==> src/rtl/xrisc_mmio_uart_tx.sv <==
// xrisc_mmio_uart_tx: store-fed byte FIFO and 8N1 serializer on the core data bus.
// Define XRISC_UART_PARITY_EN to insert an even-parity bit between data and stop.
module xrisc_mmio_uart_tx #(
  parameter logic [31:0] BASE_ADDR    = 32'h0000_0100,
  parameter int          CLKS_PER_BIT = 4,
  parameter int          FIFO_DEPTH   = 8
) (
  input  logic        clk,
  input  logic        reset,
  input  logic        MemWrite,
  input  logic [31:0] DataAdr,
  input  logic [31:0] WriteData,
  output logic        Hit,
  output logic [31:0] ReadData,
  output logic        tx,
  output logic        irq_empty
);

  localparam int AW = (FIFO_DEPTH > 1) ? $clog2(FIFO_DEPTH) : 1;
  localparam int NW = AW + 1;
  localparam int CW = (CLKS_PER_BIT > 1) ? $clog2(CLKS_PER_BIT) : 1;
  localparam logic [NW-1:0] DEPTH    = NW'(FIFO_DEPTH);
  localparam logic [CW-1:0] CYC_LAST = CW'(CLKS_PER_BIT - 1);
  localparam logic [31:0]   STAT_ADR = BASE_ADDR + 32'd4;

`ifdef XRISC_UART_PARITY_EN
  localparam logic PAR_FLAG = 1'b1;
  typedef enum logic [2:0] {
    S_IDLE, S_START, S_DATA, S_PAR, S_STOP
  } state_t;
`else
  localparam logic PAR_FLAG = 1'b0;
  typedef enum logic [2:0] {
    S_IDLE, S_START, S_DATA, S_STOP
  } state_t;
`endif

  state_t        state_q, state_d;
  logic [CW-1:0] cyc_q, cyc_d;
  logic [2:0]    bit_q, bit_d;
  logic [7:0]    sh_q, sh_d;
  logic          tx_q, tx_d;
  logic          irq_q, irq_d;
  logic          ovf_q, ovf_d;
  logic [AW-1:0] wr_ptr_q, wr_ptr_d;
  logic [AW-1:0] rd_ptr_q, rd_ptr_d;
  logic [NW-1:0] cnt_q, cnt_d;
  logic [7:0]    mem_q [FIFO_DEPTH];
`ifdef XRISC_UART_PARITY_EN
  logic          par_q, par_d;
`endif

  logic push_req;
  logic clr_req;
  logic full;
  logic busy;
  logic pop;
  logic push_ok;
  logic last;
  logic unused_wdata;

  assign push_req = MemWrite && (DataAdr == BASE_ADDR);
  assign clr_req  = MemWrite && (DataAdr == STAT_ADR)
                    && WriteData[2];
  assign full     = (cnt_q == DEPTH);
  assign busy     = (state_q != S_IDLE) || (cnt_q != '0);
  // The serializer only drains in IDLE, and only bytes already counted.
  assign pop      = (state_q == S_IDLE) && (cnt_q != '0);
  // A pop on the same edge frees the slot a full FIFO needs.
  assign push_ok  = push_req && (!full || pop);
  assign last     = (cyc_q == CYC_LAST);

  assign unused_wdata = ^WriteData[31:8];

  assign Hit      = (DataAdr[31:3] == BASE_ADDR[31:3]);
  assign ReadData = (DataAdr == STAT_ADR)
                    ? {28'b0, PAR_FLAG, ovf_q, full, busy}
                    : 32'b0;
  assign tx        = tx_q;
  assign irq_empty = irq_q;

  // FIFO pointer, occupancy and sticky overflow next-state.
  always_comb begin
    wr_ptr_d = wr_ptr_q;
    rd_ptr_d = rd_ptr_q;
    cnt_d    = cnt_q;
    ovf_d    = ovf_q;
    if (push_ok) wr_ptr_d = wr_ptr_q + 1'b1;
    if (pop)     rd_ptr_d = rd_ptr_q + 1'b1;
    unique case ({push_ok, pop})
      2'b10:   cnt_d = cnt_q + 1'b1;
      2'b01:   cnt_d = cnt_q - 1'b1;
      default: cnt_d = cnt_q;
    endcase
    if (clr_req)
      ovf_d = 1'b0;
    else if (push_req && !push_ok)
      ovf_d = 1'b1;
  end

  // Serializer next-state: each slot lasts CLKS_PER_BIT cycles.
  always_comb begin
    state_d = state_q;
    cyc_d   = cyc_q;
    bit_d   = bit_q;
    sh_d    = sh_q;
    tx_d    = tx_q;
`ifdef XRISC_UART_PARITY_EN
    par_d   = par_q;
`endif
    unique case (state_q)
      S_IDLE: begin
        if (pop) begin
          sh_d    = mem_q[rd_ptr_q];
`ifdef XRISC_UART_PARITY_EN
          par_d   = ^mem_q[rd_ptr_q];
`endif
          tx_d    = 1'b0;
          cyc_d   = '0;
          state_d = S_START;
        end else begin
          tx_d    = 1'b1;
        end
      end
      S_START: begin
        if (last) begin
          tx_d    = sh_q[0];
          bit_d   = 3'd0;
          cyc_d   = '0;
          state_d = S_DATA;
        end else begin
          cyc_d   = cyc_q + 1'b1;
        end
      end
      S_DATA: begin
        if (last) begin
          cyc_d = '0;
          if (bit_q == 3'd7) begin
`ifdef XRISC_UART_PARITY_EN
            tx_d    = par_q;
            state_d = S_PAR;
`else
            tx_d    = 1'b1;
            state_d = S_STOP;
`endif
          end else begin
            bit_d = bit_q + 3'd1;
            sh_d  = {1'b0, sh_q[7:1]};
            tx_d  = sh_q[1];
          end
        end else begin
          cyc_d = cyc_q + 1'b1;
        end
      end
`ifdef XRISC_UART_PARITY_EN
      S_PAR: begin
        if (last) begin
          tx_d    = 1'b1;
          cyc_d   = '0;
          state_d = S_STOP;
        end else begin
          cyc_d   = cyc_q + 1'b1;
        end
      end
`endif
      S_STOP: begin
        if (last) begin
          cyc_d   = '0;
          state_d = S_IDLE;
        end else begin
          cyc_d   = cyc_q + 1'b1;
        end
      end
      default: begin
        tx_d    = 1'b1;
        cyc_d   = '0;
        state_d = S_IDLE;
      end
    endcase
  end

  // Interrupt tracks "nothing left to send" as of the coming edge.
  always_comb begin
    irq_d = (state_d == S_IDLE) && (cnt_d == '0);
  end

  // FIFO storage needs no reset; the pointers define validity.
  always_ff @(posedge clk) begin
    if (push_ok) mem_q[wr_ptr_q] <= WriteData[7:0];
  end

  // Control state register; reset aborts any frame in flight.
  always_ff @(posedge clk) begin
    if (reset) begin
      state_q  <= S_IDLE;
      cyc_q    <= '0;
      bit_q    <= 3'd0;
      sh_q     <= 8'd0;
      tx_q     <= 1'b1;
      irq_q    <= 1'b1;
      ovf_q    <= 1'b0;
      wr_ptr_q <= '0;
      rd_ptr_q <= '0;
      cnt_q    <= '0;
`ifdef XRISC_UART_PARITY_EN
      par_q    <= 1'b0;
`endif
    end else begin
      state_q  <= state_d;
      cyc_q    <= cyc_d;
      bit_q    <= bit_d;
      sh_q     <= sh_d;
      tx_q     <= tx_d;
      irq_q    <= irq_d;
      ovf_q    <= ovf_d;
      wr_ptr_q <= wr_ptr_d;
      rd_ptr_q <= rd_ptr_d;
      cnt_q    <= cnt_d;
`ifdef XRISC_UART_PARITY_EN
      par_q    <= par_d;
`endif
    end
  end

endmodule
==> config.mk <==
export PLATFORM = asap7
export DESIGN_NAME = xrisc_mmio_uart_tx
export DESIGN_NICKNAME = d
export VERILOG_FILES = /design/src/rtl/xrisc_mmio_uart_tx.sv
export SDC_FILE = /design/constraint.sdc
export NUM_CORES = 1
export LEC_CHECK = 0
export ABC_CLOCK_PERIOD_IN_PS = 270
export BUFFER_PORTS_ARGS = -buffer_cell BUFx2_ASAP7_75t_R
export CAP_MARGIN = 10
export CORE_ASPECT_RATIO = 1.4
export CORE_MARGIN = 1
export CORE_UTILIZATION = 50
export CORNER = BC
export DETAILED_ROUTE_END_ITERATION = 6
export PLACE_DENSITY = 0.77
export SETUP_SLACK_MARGIN = 40.0
export SYNTH_ARGS = -nofsm -noshare
export SYNTH_HDL_FRONTEND = slang
export SYNTH_SLANG_ARGS = --single-unit
export TNS_END_PERCENT = 100
==> constraint.sdc <==
# times in ps, capacitances in fF
create_clock -name clk -period 270 [get_ports clk]
set_input_delay 27 -clock clk [delete_from_list [all_inputs] [get_ports clk]]
set_output_delay 27 -clock clk [all_outputs]
set_load 2 [all_outputs]
Yosys cells after proc, flatten, opt, wreduce, memory -nomap -nowiden
Memory sizes are Yosys's and may differ from the RTL's. A register that Yosys moved wholly into a read port is not among the register bits. Cells that the tools add are included.

Add/sub/neg operators: 6. Multipliers: 0. Div/mod/pow operators: 0. $lt $le $gt $ge: 0. Equality and inequality tests: 15. Shifts and indexed selects: 0. Mux-type cells: 28. Bitwise operators: 1. Reduce and logical (&&, ||, !) cells: 23.

Operator list (number): $eq 32x9->1 const B (2); $mux 3 (11); $eq 29x6->1 const B (1); $mux 8 (3); $pmux 8 s2 (1); $pmux 3 s4 (1); $add 3x1->3 const B (3); $ne 2x2->1 const B (4); $pmux 4 s2 (1); $reduce_and 4->1 (2); $logic_and 1x1->1 (7); $eq 3x2->1 const B (2); $logic_not 3->1 (2); $mux 1 (6); $pmux 3 s2 (1); $add 4x1->4 const B (1); $eq 2x2->1 const B (2); $eq 4x4->1 const B (1); $logic_not 4->1 (1); $mux 2 (2); $pmux 1 s4 (1); $pmux 2 s2 (1); $reduce_bool 2->1 (2); $reduce_bool 4->1 (1); other kinds (12) (14).

Bits in registers: 29. Bits in latches: 0. RAM bits: 64. Bits in read-only memories: 0. Input port bits: 67. Output and inout bits: 35. Word-level logic and storage cells: 84. Memories: 1.

Memory list: mem_q (words 8, width 8, read ports 1, clocked after Yosys merged registers in 1, write ports 1, line 48) `logic [7:0] mem_q [FIFO_DEPTH];`.

Depth between registers and ports, before layout
Gate-level depths: netlist of run 1.

Depth in word-level cells: 8. Gate-level depth with buffers: 10. Mapped depth without buffers: 10.

Worst setup path after synthesis of run 1
Ideal clock, no wire load.

Path type: in2reg. Start point: in DataAdr[5]. End point: reg irq_q (netlist: irq_empty). Library setup time: 15.2 ps. Arrival time: 252.3 ps. Required time: 254.8 ps. Setup slack: 2.4 ps. Stages: 10. Path buffers: 0. Cell sequence: OR4x1 > OR5x1 > OR4x2 > NAND2x1 > INVx1 > FAx1 > NOR3x1 > AO21x1 > XOR2x2 > AO31x2.

Longest elaborated chain between the ends: 7. Elaborated cells between the ends (all ways): 8. Those cells by class: eq/ne: 3; mux: 1; reduce/logical: 4.

RTL lines: start, declared (line 11) `input logic [31:0] DataAdr,`; $eq 32x9->1 * (line 62) `assign push_req = MemWrite && (DataAdr == BASE_ADDR);`; $logic_and 1x1->1 * (line 62); $logic_and 1x1->1 * (line 70) `assign push_ok = push_req && (!full || pop);`; $eq 2x1->1 / $eq 2x2->1 (equally long branches) (line 90) `unique case ({push_ok, pop})`; $pmux 4 s2 * (line 90); $logic_not 4->1 * (line 184) `irq_d = (state_d == S_IDLE) && (cnt_d == '0);`; $logic_and 1x1->1 * (line 184); end signal, assigned (line 214) `irq_q <= irq_d;`; end, declared (line 43) `logic irq_q, irq_d;`.

Every way passes the cells marked *; elsewhere a longest branch is shown, timed or not. A chain may end at the register's enable or synchronous reset.

Worst setup path in the final report of run 1
Start point: reg state_q[1]. End point: mem mem_q[7][5].

Longest elaborated chain between the ends: 6.

RTL lines: start, declared (line 38) `state_t state_q, state_d;`; start signal, assigned (line 209) `state_q <= state_d;`; $logic_not 3->1 (line 68) `assign pop = (state_q == S_IDLE) && (cnt_q != '0);`; $logic_and 1x1->1 (line 68); $logic_or 1x1->1 (line 70); $logic_and 1x1->1 (line 70); $mux 1 (line 189) `if (push_ok) mem_q[wr_ptr_q] <= WriteData[7:0];`; $mux 1 (not written as such) (line 189); end, declared (line 48).

No other way between the ends.

==> impl_metrics.ini, run 1 <==
[status]
status = finished, final reports clean

[cells_and_area]
multi_input_area_um2 = 35.6
layout_common_cells = DFFHQNx1 (95), AO21x1 (84), BUFx2 (59)
instances_no_fill = 713
nFillCells = 730
postLayoutCoreUtil_pct = 56.5
finalNetCount = 674
final_area_um2 = 77.3
syn_to_final_growth_pct = 11.0
mostFrequentLayoutCell = DFFHQNx1
regArea_um2 = 27.7
drive_gt1_share_pct = 38.3
antennaDiodeCount = 0

[sta]
rsz0062_at_grt = yes
period_minus_slack_ps = 230
timing.final.ws_setup_ps = 39.7
clock_skew_ps = 3.45
fin_worst_hold_slack_ps = 1.94
worst_pin_slew_ps = 91.2
timing.fmax_ghz = 4.34
final.setup.tns_ps = 0
setup_viol = 0
slew-limit-headroom_pct = 71.5
post-route-period-util_pct = 85.3
slew_violations = 0
hold_viol_final = 0

[logic_synthesis]
syn_inst = 550
synth_comb_area_leader = compound AO/OA/AOI/OAI gates
synth_compound_area_share_pct = 24.3
synth_fa_ha_area_share_pct = 0.481
synth_seq_area_share_pct = 39.8
async_flop_share_pct = 0
yosys_warnings = 1
synth_ff_type = DFFHQNx1
synthXorXnorAreaFrac_pct = 1.15
synth_area_um2 = 69.6
synthSimpleGateAreaFrac_pct = 24.2
synthDistinctLibCells = 34
avgSynthCellArea_um2 = 0.127
ys_ff_latch = 95

[critical_path]
cp_num_buf_inv = 1
cp-start-kind = flop
required_ps = 311
critical_path.top_delay_family = simple AND/OR/NAND/NOR gates
cp_slowest_stage_delay_ps = 50
slowest_stage = DFFHQNx1
cp.depth = 8
path_class = reg2reg
r2r-start = state_q[1]$_SDFF_PP0_
crit_start = state_q[1]$_SDFF_PP0_
r2r-end = mem_q[7][5]$_DFFE_PP_
r2r_cells = 8
arrival_ps = 271
crit_end = mem_q[7][5]$_DFFE_PP_
end_kind = flop
cp_max_fo = 16
reg2reg_slack_ps = 40
crit_chain = NAND2x2, AND3x2, OR5x2, OR2x2, OR3x1, BUFx6f, NAND2x1, OA21x2

[placement]
place.gp.congestion = 0.530
place_area_um2 = 74.5
dpl.cell_count = 686
post-dp-hpwl_um = 871
dp_slack_ps = 2.39
portBuffers = 48

[global_routing]
track_usage_pct = 8.06
grt_pass1_wl_mm = 2.05
grt.busiest_layer = M3
m3_usage_pct = 17.3
grt-ovfl-total = 0
m4_usage_pct = 2.35
grt_max_degree = 38
use_m2_pct = 16.1
first_global_vias = 4601

[cts]
clkTransAtPathRegs_ps = 20
cts_tree = built
cts.sinks = 95
cts_root_buffer = BUFx4
worstSkewPairLatency_ps = 49
htreeDepth = 3
cts_buffer_depth = 2
numCtsBuffers = 9

[floorplan]
die_height_um = 16.0
ios = 102
num_rows = 51
die_w_um = 12.0
start_util_pct = 50.9
dieArea_um2 = 191
coreArea_um2 = 137

[pwr]
vdd.ir_drop.worst_v = 0.00777
powerDensity_nw_per_um2 = 19400
totalPowerFinal_mw = 1.50
leakagePower_nw = 53.2

[drt]
routed-via-count = 4707
drc_errors = 0
antenna_left = 0
wire_per_inst_um = 1.73
firstDrtPassIters = 4
drt_iter0_drc = 72
viasPerCell = 6.60
drt-total-wl_mm = 1.24

[job]
maxCapViolCount = 0

[min_path]
min_path_type = in2reg
==> cell usage after synthesis (all sizes together), types with 7 or more instances <==
| master | number | area [µm²] |
|---|---|---|
| AND3 | 11 | 0.962 |
| INV | 29 | 1.27 |
| NOR2 | 39 | 3.41 |
| BUF | 62 | 5.69 |
| OR3 | 17 | 1.53 |
| OR2 | 11 | 1.02 |
| AOI21 | 10 | 1.17 |
| OA21 | 42 | 4.29 |
| NAND2 | 56 | 4.90 |
| OA211 | 27 | 3.15 |
| DFFHQN | 95 | 27.7 |
| OR4 | 7 | 0.729 |
| AND2 | 33 | 2.89 |
| AO21 | 84 | 7.35 |
==> cell families after synthesis <==
family	after synthesis
AOI/OAI and AO/OA	170
xor gates and xnor gates	5
buffers and inverters	91
and+or+nand+nor	186
other	1
adders and majority gates	2
DFF	95
==> state kept, by name, summed over array words and instances, names as in the netlist, named ones only <==
| signal | flops |
|---|---|
| mem_q | 64 |
| cyc_q | 2 |
| state_q | 2 |
| irq_empty | 1 |
| sh_q | 8 |
| ovf_q | 1 |
| rd_ptr_q | 3 |
| bit_q | 3 |
| wr_ptr_q | 3 |
| cnt_q | 4 |
| tx | 1 |
==> cell type report <==
class | count | share of cell area (%)
Inverter | 29 | 1.70
Sequential cell | 95 | 35.8
Tie cell | 29 | 1.64
Clock buffer | 15 | 2.23
Timing Repair Buffer | 79 | 8.56
Clock inverter | 1 | 0.132
Tap cell | 102 | 3.85
Multi-Input combinational cell | 363 | 46.1
==> where the power goes <==
part | total [mW] | internal, mW | switching [mW] | leakage [nW]
sequential | 0.649 | 0.612 | 0.0378 | 12.9
combinational | 0.521 | 0.254 | 0.266 | 38.8
clock | 0.330 | 0.156 | 0.174 | 1.44
total | 1.50 | 1.02 | 0.478 | 53.2
==> layer usage <==
layer / vias to the layer above / wire [µm] / share of wire [%]
M3: 249 / 637 / 51
M7: - / 0 / 0
M1: 1915 / - / -
M5: 0 / 64 / 5.2
M4: 67 / 90 / 7.3
M2: 2476 / 444 / 36
M6: 0 / 0 / 0
==> how the worst min path moves through the flow <==
stage                     slack (ps)                     to  depth (start not counted)             startpoint
after floorplan                   31  mem_q[0][5]$_DFFE_PP_                          1           WriteData[5]
after global placement            44  mem_q[2][4]$_DFFE_PP_                          2  mem_q[2][4]$_DFFE_PP_
after detailed placement          45  mem_q[2][3]$_DFFE_PP_                          2  mem_q[2][3]$_DFFE_PP_
after CTS                          2  mem_q[4][2]$_DFFE_PP_                          2           WriteData[2]
after global routing             0.7  mem_q[3][2]$_DFFE_PP_                          2           WriteData[2]
final                              2  mem_q[1][2]$_DFFE_PP_                          2           WriteData[2]
==> timing repair <==
item | CTS | global route
hold buffers | 8 | 0
resized for setup | 0 | 6
pin swaps | 1 | 2
endpoints found under the setup margin | 4 | 42
hold endpoints to repair | 51 | 0
setup buffers | 3 | 0
(Power assumes the default switching activity.)
==> inputs of run 2 (changes only) <==
--- a/config.mk
+++ b/config.mk
@@ -5,6 +5,7 @@
 export SDC_FILE = /design/constraint.sdc
 export NUM_CORES = 1
 export LEC_CHECK = 0
+export ABC_AREA = 1
 export ABC_CLOCK_PERIOD_IN_PS = 270
 export BUFFER_PORTS_ARGS = -buffer_cell BUFx2_ASAP7_75t_R
 export CAP_MARGIN = 10
==> run 2 against run 1 <==
- sequential power up 2%
- sequential share of layout area down 1.2 points
- total power up 25%
- via count up 2.1%
- critical endpoint is now irq_empty$_SDFF_PP1_
- largest power group is now combinational logic
==> impl_metrics.ini, run 2 <==
[status]
status = finished, final reports clean

[cells_and_area]
finalNetCount = 716
largest-register = mem_q
syn_to_final_growth_pct = 9.43
nFillCells = 774
final_area_um2 = 80.2
largest_reg_flops = 64
layout_common_cells = AO21x1 (128), DFFHQNx1 (92), NOR2x1 (84)
reg.largest.list = mem_q x64, sh_q x8, cnt_q x4
multi_input_area_um2 = 38.0
postLayoutCoreUtil_pct = 56.0
antennaDiodeCount = 0
instances_no_fill = 757
drive_gt1_share_pct = 22.8
regArea_um2 = 27.7
mostFrequentLayoutCell = AO21x1

[pwr]
switching_share_pct = 38.3
power_switching_uw = 718
powerDensity_nw_per_um2 = 23400
p_int_mw = 1.16
totalPowerFinal_mw = 1.88
leakagePower_nw = 49.7
p_clk_share_pct = 20.1
pwr-share-comb_pct = 44.8
pwr-share-seq_pct = 35.2
vdd.ir_drop.worst_v = 0.00906

[floorplan]
die_height_um = 16.3
ios = 102
coreArea_um2 = 143
dieArea_um2 = 200
die_w_um = 12.2
num_rows = 52
start_util_pct = 51.2

[logic_synthesis]
synth.most_common_cell = AO21x1
netlist.area_leader.share_pct = 37.8
syn_inst = 598
yosys_warnings = 1
ys_ff_latch = 95
avgSynthCellArea_um2 = 0.123
synth_ff_type = DFFHQNx1
async_flop_share_pct = 0
synth_seq_area_share_pct = 37.8
synthDistinctLibCells = 37
synth_area_um2 = 73.3
synth.area.top_cells = DFFHQNx1 (38%), AO21x1 (15%), NOR2x1 (10%)
synth_common_cells = AO21x1 (129), DFFHQNx1 (95), NOR2x1 (84)
yosysTopAreaCell = DFFHQNx1

[drt]
m2_length_um = 442
routed-via-count = 4807
drt-total-wl_mm = 1.29
wire_per_inst_um = 1.70
viasPerCell = 6.35
drt_iter0_drc = 131
wl_m4_um = 75
drc_errors = 0
firstDrtPassIters = 2
wl_m3_um = 704
antenna_left = 0

[sta]
rsz0062_at_grt = yes
setup_viol = 0
timing.final.ws_setup_ps = 44.1
period_minus_slack_ps = 226
clock_skew_ps = 4.21
slew-limit-headroom_pct = 70.3
post-route-period-util_pct = 83.7
slew_violations = 0
worst_pin_slew_ps = 95.1
fin_worst_hold_slack_ps = 2.41
timing.fmax_ghz = 4.43
final.setup.tns_ps = 0
hold_viol_final = 0

[critical_path]
critical_path.top_delay_family = simple AND/OR/NAND/NOR gates
end_kind = flop
required_ps = 309
path_class = reg2reg
cp_common_cell = OAI21x1
cp_slowest_stage_delay_ps = 46
cp_max_fo = 5
arrival_ps = 265
cp_num_buf_inv = 0
crit_start = cnt_q[0]$_SDFF_PP0_
cp-start-kind = flop
crit_chain = AND3x2, NAND2x1, NOR2x2, NOR3x1, AOI21x1, NAND2x1, OAI21x1, OAI21x1, OAI21x1
r2r-start = cnt_q[0]$_SDFF_PP0_
slowest_stage = DFFHQNx1

[placement]
portBuffers = 48
place_area_um2 = 76.5
dpl.cell_count = 723
post-dp-hpwl_um = 944
place.gp.congestion = 0.515
dp_slack_ps = 32.0

[global_routing]
track_usage_pct = 8.04
grt-ovfl-total = 0
first_global_vias = 4863
grt_pass1_wl_mm = 2.11
grt_max_degree = 33

[cts]
cts_buffer_depth = 2
clkTransAtPathRegs_ps = 23
numCtsBuffers = 9
cts_root_buffer = BUFx4
htreeDepth = 3
worstSkewPairLatency_ps = 50
cts_tree = built
cts.sinks = 95

[min_path]
min_path_type = in2reg
worstHoldStart = MemWrite

[job]
maxCapViolCount = 0
==> run 2: changes by cell type after synthesis, moves of 6 or more <==
cell,previous run,this run
AO21x1,84,129
NOR2x1,39,84
OA21x2,42,14
AND2x2,33,10
OA211x2,27,5
OAI21x1,3,19
INVx1,29,44
OR3x1,16,1
AO221x1,0,6
NOR3x1,2,8
OR2x2,9,3
==> run 2: repair_timing <==
item | CTS | global route
hold endpoints to repair | 50 | 0
gates resized for setup | 3 | 1
hold buffers | 7 | 0
setup buffers | 1 | 10
pin swaps | 0 | 3
endpoints found under the setup margin | 8 | 12
==> run 2: cells by family (layout without fill, tap and decap cells) <==
family,Yosys count,after routing,synth area share (%)
AO/OA/AOI/OAI,193,193,25.7
adder cells (fa/ha/maj),1,1,0.278
buffers and inverters,112,139,10.3
flip-flops,95,95,37.8
other,1,29,0.0597
AND/OR/NAND/NOR,196,196,25.9
==> run 2: metal layers <==
layer  global-route usage, %  share of wire, %
M7                         0                 0
M6                         0                 0
M5                      3.14               4.8
M4                      1.74               5.8
M3                      18.3                55
M2                      15.5                34
==> run 2: final cells by class <==
cell class              instances  area share [%]
multi-input cells             390            47.4
flip-flops and latches         95            34.6
repair buffers                 75            7.18
well taps                     104            3.78
inverters                      48            2.78
clock buffers                  11            1.98
tie cells                      29            1.58
clock inverters                 5           0.691
==> run 2: worst paths after layout <==
path	to	slack, ps	cells after the start
hold reg to reg	mem_q[4][5]$_DFFE_PP_	35	1
setup reg to reg	irq_empty$_SDFF_PP1_	44	9
hold / removal	ovf_q$_SDFFE_PP0P_	2	3
setup / recovery	irq_empty$_SDFF_PP1_	44	9
==> run 2: worst register-to-register path: stages, from the launching register on <==
cell and delay [ps]:
DFFHQNx1 46, AND3x2 31, NAND2x1 15, NOR2x2 17
NOR3x1 27, AOI21x1 31, NAND2x1 14, OAI21x1 11
OAI21x1 12, OAI21x1 10
==> run 2: power groups by stage <==
stage | Combinational (mW) | Sequential, mW | Clock, mW
final | 0.840 | 0.660 | 0.376
after global routing | 0.880 | 0.663 | 0.391
after CTS | 0.795 | 0.661 | 0.378
after detailed placement | 0.786 | 0.687 | 0
after global placement | 0.774 | 0.686 | 0
after floorplan | 0.729 | 0.677 | 0
